### config.mk
export PLATFORM = ihp-sg13g2
export DESIGN_NAME = fsm_out_rle
export DESIGN_NICKNAME = d
export VERILOG_FILES = /design/src/rtl/fsm_out_rle.sv
export SDC_FILE = /design/constraint.sdc
export NUM_CORES = 1
export LEC_CHECK = 0
export ABC_AREA = 1
export BUFFER_PORTS_ARGS = -buffer_cell sg13g2_buf_2
export CAP_MARGIN = 30
export CORE_ASPECT_RATIO = 0.7
export CORE_UTILIZATION = 45
export CTS_BUF_LIST = sg13g2_buf_8 sg13g2_buf_16
export CTS_CLUSTER_DIAMETER = 100
export DETAILED_ROUTE_END_ITERATION = 6
export SETUP_SLACK_MARGIN = 0.1
export SYNTH_ARGS = -nofsm -noshare
export SYNTH_HDL_FRONTEND = slang
export SYNTH_SLANG_ARGS = --single-unit
### constraint.sdc
create_clock -name clk -period 1.95 [get_ports clk]
set_input_delay 0.2925 -clock clk [delete_from_list [all_inputs] [get_ports clk]]
set_output_delay 0.2925 -clock clk [all_outputs]
set_load 0.02 [all_outputs]
### src/rtl/fsm_out_rle.sv
// Run-length encoder for the control FSM output symbol stream.
// Closed runs are queued as (symbol, length) records behind a valid/ready port.
module fsm_out_rle #(
  parameter int CNT_W      = 6,
  parameter int FIFO_DEPTH = 4
) (
  input  logic                                clk,
  input  logic                                reset,
  input  logic [1:0]                          sym_in,
  input  logic                                sym_valid,
  input  logic                                flush,
  output logic                                rec_valid,
  input  logic                                rec_ready,
  output logic [1:0]                          rec_sym,
  output logic [CNT_W-1:0]                    rec_len,
  output logic [$clog2(FIFO_DEPTH+1)-1:0]     fifo_level,
  output logic                                overflow
);

  localparam int PTR_W = $clog2(FIFO_DEPTH);
  localparam int LVL_W = $clog2(FIFO_DEPTH + 1);
  localparam logic [CNT_W-1:0] MAX  = {CNT_W{1'b1}};
  localparam logic [CNT_W-1:0] ONE  = CNT_W'(1);
  localparam logic [LVL_W-1:0] FULL = LVL_W'(FIFO_DEPTH);
  localparam logic [LVL_W-1:0] LV1  = LVL_W'(1);
  localparam logic [PTR_W-1:0] PT1  = PTR_W'(1);

  typedef enum logic {
    IDLE = 1'b0,
    RUN  = 1'b1
  } state_e;

  state_e           state_q, state_d;
  logic [1:0]       sym_q, sym_d;
  logic [CNT_W-1:0] len_q, len_d;

  logic             push;
  logic [1:0]       push_sym;
  logic [CNT_W-1:0] push_len;

  logic [1:0]       sym_mem_q [FIFO_DEPTH];
  logic [CNT_W-1:0] len_mem_q [FIFO_DEPTH];
  logic [PTR_W-1:0] rptr_q, wptr_q;
  logic [LVL_W-1:0] lvl_q;
  logic             ovf_q;

  logic             pop;
  logic             full;
  logic             wr;
  logic             drop;

  always_ff @(posedge clk or posedge reset) begin
    if (reset) begin
      state_q <= IDLE;
      sym_q   <= '0;
      len_q   <= '0;
    end else begin
      state_q <= state_d;
      sym_q   <= sym_d;
      len_q   <= len_d;
    end
  end

  // The record pushed is always the old run; a new symbol reopens at len 1.
  always_comb begin
    state_d  = state_q;
    sym_d    = sym_q;
    len_d    = len_q;
    push     = 1'b0;
    push_sym = sym_q;
    push_len = len_q;
    case (state_q)
      IDLE: begin
        if (sym_valid) begin
          sym_d   = sym_in;
          len_d   = ONE;
          state_d = RUN;
        end
      end
      RUN: begin
        if (sym_valid) begin
          if (flush || (sym_in != sym_q)) begin
            push  = 1'b1;
            sym_d = sym_in;
            len_d = ONE;
          end else if (len_q == MAX) begin
            push  = 1'b1;
            len_d = ONE;
          end else begin
            len_d = len_q + ONE;
          end
        end else if (flush) begin
          push    = 1'b1;
          len_d   = '0;
          state_d = IDLE;
        end
      end
      default: begin
        state_d = IDLE;
        len_d   = '0;
      end
    endcase
  end

  assign pop  = (lvl_q != '0) && rec_ready;
  assign full = (lvl_q == FULL);
  assign wr   = push && (!full || pop);
  assign drop = push && full && !pop;

  always_ff @(posedge clk or posedge reset) begin
    if (reset) begin
      for (int i = 0; i < FIFO_DEPTH; i++) begin
        sym_mem_q[i] <= '0;
        len_mem_q[i] <= '0;
      end
      rptr_q <= '0;
      wptr_q <= '0;
      lvl_q  <= '0;
      ovf_q  <= 1'b0;
    end else begin
      if (wr) begin
        sym_mem_q[wptr_q] <= push_sym;
        len_mem_q[wptr_q] <= push_len;
        wptr_q            <= wptr_q + PT1;
      end
      if (pop) begin
        rptr_q <= rptr_q + PT1;
      end
      if (wr && !pop) begin
        lvl_q <= lvl_q + LV1;
      end else if (!wr && pop) begin
        lvl_q <= lvl_q - LV1;
      end
      if (drop) begin
        ovf_q <= 1'b1;
      end
    end
  end

  // Stale slot contents are masked so an empty FIFO presents zeros.
  assign rec_valid  = (lvl_q != '0);
  assign rec_sym    = rec_valid ? sym_mem_q[rptr_q] : '0;
  assign rec_len    = rec_valid ? len_mem_q[rptr_q] : '0;
  assign fifo_level = lvl_q;
  assign overflow   = ovf_q;

endmodule
==> results of run 1 <==
## final cells by class
type | instances | area share [%]
Clock buffer | 9 | 4.32
Clock inverter | 7 | 0.775
Sequential cell | 49 | 48.8
Timing Repair Buffer | 44 | 7.20
Inverter | 36 | 3.99
Multi-Input combinational cell | 193 | 34.9
## sequential cells by signal, summed over array words and instances (netlist names)
| signal | count |
|---|---|
| sym_mem_q | 8 |
| len_q | 6 |
| rptr_q | 2 |
| fifo_level | 3 |
| state_q | 1 |
| push_sym | 2 |
| wptr_q | 2 |
| overflow | 1 |
| len_mem_q | 24 |
## power groups by stage
stage	combinational, uW	sequential [uW]	clock [uW]
5_1_grt	1100	1880	660
2_1_floorplan	681	1850	0
3_5_place_dp	979	1860	0
6_report	975	1850	608
4_1_cts	985	1850	620
3_3_place_gp	965	1860	0
## stage by stage
step	total power [uW]	setup WS (ns)	hold WS (ns)	util, %
2_1_floorplan	2530	0.593	0.260	-
3_5_place_dp	2840	0.488	0.275	50.0
5_1_grt	3640	0.302	0.273	52.7
3_3_place_gp	2830	0.516	0.272	50.0
6_report	3430	0.500	0.280	52.7
4_1_cts	3460	0.501	0.270	52.7
## synth_stat cells, drive strengths merged
cell,number
o21ai,51
buf,8
nand3,16
xnor2,8
nand2,56
a21oi,25
nor2b,2
nor3,4
dfrbpq,49
nand2b,17
nor2,13
inv,36
a21o,1
## worst paths after layout
check                      slack (ns)            end
hold / removal                   0.28        state_q
setup reg to reg                 0.50  len_mem_q[17]
hold reg to reg                  0.29      rptr_q[1]
min in group asynchronous        0.39       len_q[3]
setup / recovery                 0.50  len_mem_q[17]
max in group asynchronous        1.06      rptr_q[1]
## logic make-up (layout without fill, tap and decap cells)
family	count (synthesis)	in the layout	share of synthesized area, %
simple gates	108	108	20.4
compound gates	77	77	16.0
flops	49	49	54.6
buf+inv	44	96	6.43
xor+xnor	8	8	2.64
## critical path, delay by kind of cell, from the launching register on
kind                   cells  cell delay, ns
DFF                        1            0.21
AOI/OAI and AO/OA          1            0.11
buffers and inverters      1            0.16
and+or+nand+nor            7            0.83
## per-layer routing
layer   routed length (um)  vias up
Metal1                   -     1066
Metal3                3550       16
Metal4                  49        0
Metal2                3600      853
Metal5                   0        -
==> flow_results.org, run 1 <==
** Power
- Power spread over the standard cell area amounts to 698 nW/um^2.
- The analysis attributes to net switching a power of 971 uW.
- IR analysis of the VDD net gives a maximum drop of 7.11 mV.
- Sw frac :: 28.3%
- Combinational cells account for 28.4% of the total power.
- Internal power summed over all cells :: 2460 uW
- Sequential fraction of design power :: 53.9%
- Leakage :: ~0.30 uW
- Per report_power, the clock group accounts for roughly 18% of the total.

** Worst setup path
- Kind of end point of the critical path :: flop
- In this design, the critical path's most frequently occurring cell is sg13g2_nand2_2.
- Critical Path Slowest Stage Cell :: sg13g2_dfrbpq_1
- In this run the critical register-to-register path is launched from len_q[2].
- In this run the worst path has a maximum fanout of 8.
- Required time at the worst-slack endpoint :: 1.99 ns
- Ordered list of cells on the worst path :: nand3_1, nor2_2, nand2_2, nand2_2, nand3_1, nor2b_2, nand2_2, buf_1, o21ai_1
- The worst setup path is launched from a flop.
- In this run the worst setup path begins at len_q[2].
- Data on the critical path arrives at its endpoint at 1.49 ns.
- Path depth of the worst reg2reg path :: 9
- On the worst path, the slowest cell contributes a delay of 0.21 ns.
- Worst Path Class, Setup :: flop to flop

** Timing
- Worst slew margin relative to its limit :: 88.5%
- Maximum clock rate :: 690 MHz
- Setup violations remaining at the end of the flow were counted as 0.
- At the pin with the least slew margin, the transition time is 0.289 ns.
- Number of max-fanout violations in the final report :: 0
- Setup repair after global routing left no endpoint under its margin.
- The hold violation count in the final report came to 0.
- In the final timing run, aggregate negative setup slack is 0 ns.
- The number of pins with negative max-slew slack in the final report came to 0.
- The worst path in the final design needs a cycle of 1.45 ns, including I/O delays and setup.
- Final worst-path cycle share :: 74.4%
- Final worst clock skew :: 0.00289 ns

** Clocking
- CTS buffer count :: 9
- The clock passes through at most 2 buffers.
- The tree built by TritonCTS fans out to 49 sinks.
- The tree is rooted in a sg13g2_buf_8.
- TritonCTS built the clock tree.
- In this run, post-CTS repair resized a total of 0 instances.
- Clock latency on the worst-skew pair :: 0.17 ns
- Buffers inserted to repair hold after CTS numbered 0.
- Worst-path clk slew :: 0.03 ns
- H-Tree Depth :: 3
- In this run the post-CTS setup repair buffer count came out at 0.

** Detailed routing
- Routed wire length :: 7.21 mm
- Detailed-routing iteration count for the pre-antenna-repair pass :: 4
- Remaining antenna violation count after routing :: 0
- Detailed Route Iter0 Violations :: 149
- Total number of vias :: 1935
- Wire length per cell after detailed routing :: 21.3 um
- In the routed design, unresolved DRC markers number 0.
- Using the TritonRoute via totals, the vias-per-cell ratio works out to 5.72.

** Floorplanning
- The core region is 9340 um^2.
- Cell Rows :: 21
- Die H :: 118 um
- Die outline area :: between 15000 and 20000 um^2
- The design received a total of 0 well taps at floorplan.
- Width of the die :: roughly 150 um
- Number of top-level design ports :: 20
- Once the floorplan was initialized, standard cells occupied between 40 and 50% of the core.

** Yosys
- By area the synthesized netlist is led by sg13g2_dfrbpq_1 55%, sg13g2_o21ai_1 11%, sg13g2_nand2_1 8.1%.
- Avg Synthesized Cell Area :: around 15 um^2
- Synth Cell Area :: 4400 um^2
- Post-Syn Instances :: 286
- Proportion of synthesized chip area in sequential cells :: 54.6%
- Top cell type's share of synthesized area :: 54.6%
- FF+latch count, synth :: a little under 50
- Distinct cells, synth :: 18
- Post-Syn Nets :: 293
- Count of yosys warnings during synthesis :: 1
- sg13g2_dfrbpq_1 takes more of the synthesized area than any other cell.

** Min path
- Worst hold start :: flush
- Kind of path behind the tightest hold check :: input port to flop
- Hold path cells :: 2

** Outcome
- The run finished with clean final reports.

** Final layout
- Layout cell share with drive strength beyond 1 :: a little under an eighth
- In the layout the commonest cells are 51 x sg13g2_o21ai_1, 49 x sg13g2_nand2_1, 49 x sg13g2_dfrbpq_1.
- After the last flow step, the layout net total stands at 340.
- Multi-input logic area :: 1720 um^2
- Commonest non-fill, non-tap cell in the layout :: sg13g2_o21ai_1
- The filler cells instantiated in the layout total ~550.
- The repair_antennas step left the layout with diodes totalling 0.
- Area delta synth->final :: 11.8%
- The finished layout holds 338 standard cells, fillers aside.
- Final instance area :: between 4000 and 5000 um^2
- In the final layout, flip-flops and latches occupy 2400 um^2.

** Global route
- Summed over all layers, the global routing overflow is 0.
- Pin count of the biggest net entering global routing :: 9
- Metal2 demand-to-capacity share in global routing :: around an eighth
- The first global-routing pass estimated 11.7 mm of wire.
- The number of global-route vias before repair was 2057.
- Global router's overall resource usage :: between 5 and 6%
- Metal2 is the most crowded layer.
- Global routing Metal4 resource utilization :: 0%
- In the global route stage, Metal3 resource usage came out at 10.2%.
- The initial antenna violation count came to 0.

** Place
- During placement, the flow inserted port buffers numbering 19.
- Routability-driven placement finished with a final weighted congestion of 0.463.
- The HPWL after detailed placement is about 5.5 mm.
- Placed cell areas :: 4670 um^2
- Cell count after placement :: between 300 and 400

** Job
- Max-cap violations :: 0
(Power assumes the default switching activity.)
==> run 2, diff against run 1 <==
==> constraint.sdc (replaced) <==
create_clock -name clk -period 1.4 [get_ports clk]
set_input_delay 0.21 -clock clk [delete_from_list [all_inputs] [get_ports clk]]
set_output_delay 0.21 -clock clk [all_outputs]
set_load 0.02 [all_outputs]
==> run 2 against run 1 <==
  * Count of clock-buffer cells in the layout unchanged
  * Via count rose by 2.5%
  * Sequential share of layout area is 2.6 points lower
  * Cell count is 5.0% higher
  * Critical path type unchanged
  * Highest routed layer unchanged
==> flow_results.org, run 2 (synthesis results as in run 1) <==
** Detailed routing
- Total number of vias :: 1983
- Final routed DRC violation total :: 0
- Routed wire length :: 7.56 mm
- Vias/cell :: 5.59
- Dividing the detail-routed wire length by the instance count gives about 21 um.
- Detailed-routing iteration count for the pre-antenna-repair pass :: 4
- In this run, the number of DRC markers left after iteration 0 of detailed routing was 95.
- Remaining antenna violation count after routing :: 0

** Global route
- Entering global routing, the biggest net connects 9 pins.
- Global-route wire length before repair :: 11.9 mm
- The number of global-route vias before repair was 2086.
- Global routing used 5.84% of the available tracks across all layers.
- Initial antenna violation count :: 0
- For this run the aggregate overflow at the end of global routing stands at 0.
- Fraction of Metal3 tracks used by global routing :: between 10 and 15%
- Global routing consumed, on the Metal4 layer, 0% of the routing resources.
- Global routing consumed, on the Metal2 layer, 12.7% of the routing resources.
- Gr busiest metal :: Metal2

** Timing
- Setup repair after global routing could not meet its margin everywhere.
- Max-slew violation count :: 0
- Setup ws final :: about 0.12 ns
- The final critical path takes up approximately nine tenths of the cycle.
- The clock arrives with 0.00353 ns of skew.
- Timing would allow up to 781 MHz.
- Setup violations remaining at the end of the flow were counted as 0.
- Number of hold violations in the final report :: 0
- Tightest Pin Transition :: 0.321 ns
- The number of max-fanout violations in the final report is 0.
- Worst slew margin relative to its limit :: 87.2%
- After layout, the minimum clock period comes to around 1.3 ns.
- Summed over all failing endpoints, the final setup total negative slack is 0 ns.

** Clocking
- Clock-pin slew was measured on the worst setup and hold paths at 0.03 ns.
- H-Tree Depth :: 3
- Number of hold-repair buffers added at the cts stage :: 0
- Sink count of the clock tree :: 49
- The later pin in the worst-skew pair is clocked with a latency of 0.18 ns.
- CTS tree :: done
- The root buffer cell chosen for the clock tree is sg13g2_buf_8.
- In this run, CTS created clock tree buffers numbering 9.
- No sink is reached through more buffers than the 2 on the longest clock path.

** Final layout
- Area delta synth->final :: 18.4%
- The top cell types in the final layout, fill and taps aside, are 51 x sg13g2_o21ai_1, 46 x sg13g2_nand2_1, 45 x sg13g2_dfrbpq_1.
- Number of antenna repair diodes :: 0
- At the end of the flow the core is filled with cells to between 50% and 60%.
- The register with the most flip-flops in the final layout is len_mem_q.
- The post-route netlist has 20.3% of its cells at a drive strength greater than 1.
- In the final layout, the registers with the most flip-flops are len_mem_q: 24 flops, sym_mem_q: 8 flops, len_q: 6 flops.
- Commonest non-fill, non-tap cell in the layout :: sg13g2_o21ai_1
- Summing all non-filler instances in the final layout gives an area of 5210 um^2.
- Flip-flop count of the largest register after layout :: 24
- For this run, the post-layout net count is about 360.

** Power
- Largest vdd supply drop :: 14.2 mV
- Sequential cells account for about half of the total power.
- Cell internal power was estimated by the tool at between 3000 and 4000 uW.
- The share of total power dissipated in the clock network is between 15 and 20%.
- Net switching is 28.4% of the power.
- Summed over all cells, the static leakage comes to 0.288 uW.
- Post-layout power :: around 5000 uW
- Net switching power of the design :: around 1400 uW
- Combinational power share :: between 30% and 40%
- For this design the ratio of total power to cell area is 952 nW/um^2.

** Floorplanning
- During tapcell insertion the tool placed 0 well taps.
- Die outline area :: 18000 um^2
- Number of top-level design ports :: 20
- The initial utilization of the core area, before any placement, comes to 47.1%.
- The total area inside the core boundary comes to 9340 um^2.
- The die is 153 um wide.
- In this run the core area contains 21 standard-cell rows.
- Die H :: roughly 120 um

** Worst setup path
- At the worst endpoint, the arrival time is 1.33 ns.
- In this run the worst path has a maximum fanout of 5.
- Setup slack on the worst reg-to-reg path comes out at 0.12 ns.
- The most critical setup path has its startpoint at len_q[2].
- The worst setup path is of the flop to flop kind.
- Worst Setup Start Kind :: flop
- Kind of end point of the critical path :: flop
- At the worst endpoint, the required time is around 1.5 ns.
- R2R Path Start :: len_q[2]

** Place
- Routability-driven placement finished with a final weighted congestion of 0.462.
- OpenSTA, run right after detailed placement, puts the worst setup slack at approximately 0.055 ns.
- PortBufs :: 19
- The placed instances occupy a cell area of roughly 4800 um^2.
- DPL Wire Length :: 5.76 mm

** Job
- Max-cap violations :: 0

** Outcome
- Run status :: complete, no violations

** Min path
- Worst hold start :: flush
- In this run the worst hold path is classified as input port to flop.
run 2: area by class of cell:
type | count | area, um^2
timing repair buffer | 61 | 595
fill | 517 | 4120
multi-input combinational | 193 | 1760
sequential | 49 | 2410
clock inverter | 7 | 38.1
inverter | 36 | 198
clock buffer | 9 | 212
run 2: power by group through the flow:
stage	clock, uW	sequential [uW]	combinational (uW)
after floorplan	0	2570	949
after global placement	0	2580	1430
after detailed placement	0	2580	1440
after CTS	862	2560	1460
after global routing	913	2600	1710
final	846	2570	1550
run 2: layer usage:
| layer | vias to the layer above | wire length [um] |
|---|---|---|
| Metal5 | - | 0 |
| Metal4 | 0 | 54 |
| Metal3 | 13 | 3820 |
| Metal2 | 868 | 3680 |
| Metal1 | 1102 | - |
run 2: through the flow:
stage	hold slack, ns	instances
floorplan	0.260	286
global placement	0.275	331
finish	0.191	355
global route	0.189	355
CTS	0.182	348
detailed placement	0.277	331
run 2: path summary, 6_finish.rpt:
check / cells after the start / to
min reg2reg: 1 / rptr_q[1]
max in group asynchronous: 4 / sym_mem_q[5]
max reg2reg: 10 / len_mem_q[3]
max: 10 / len_mem_q[3]
min in group asynchronous: 2 / len_mem_q[22]
min: 2 / state_q
run 2: critical path, stage by stage (launching register included):
cell             delay (ns)
sg13g2_dfrbpq_2        0.18
sg13g2_nand3_1         0.15
sg13g2_nor2_2          0.12
sg13g2_nand2_2         0.06
sg13g2_nand2_2         0.04
sg13g2_nand3_1         0.07
sg13g2_buf_4           0.10
sg13g2_nor2b_2         0.09
sg13g2_nand2_2         0.14
sg13g2_buf_2           0.13
sg13g2_o21ai_1         0.08
run 2: repair_timing:
action,in CTS,in global routing
resized for setup,1,27
setup buffers,1,7
setup endpoints to repair,24,37
pin swaps,0,9
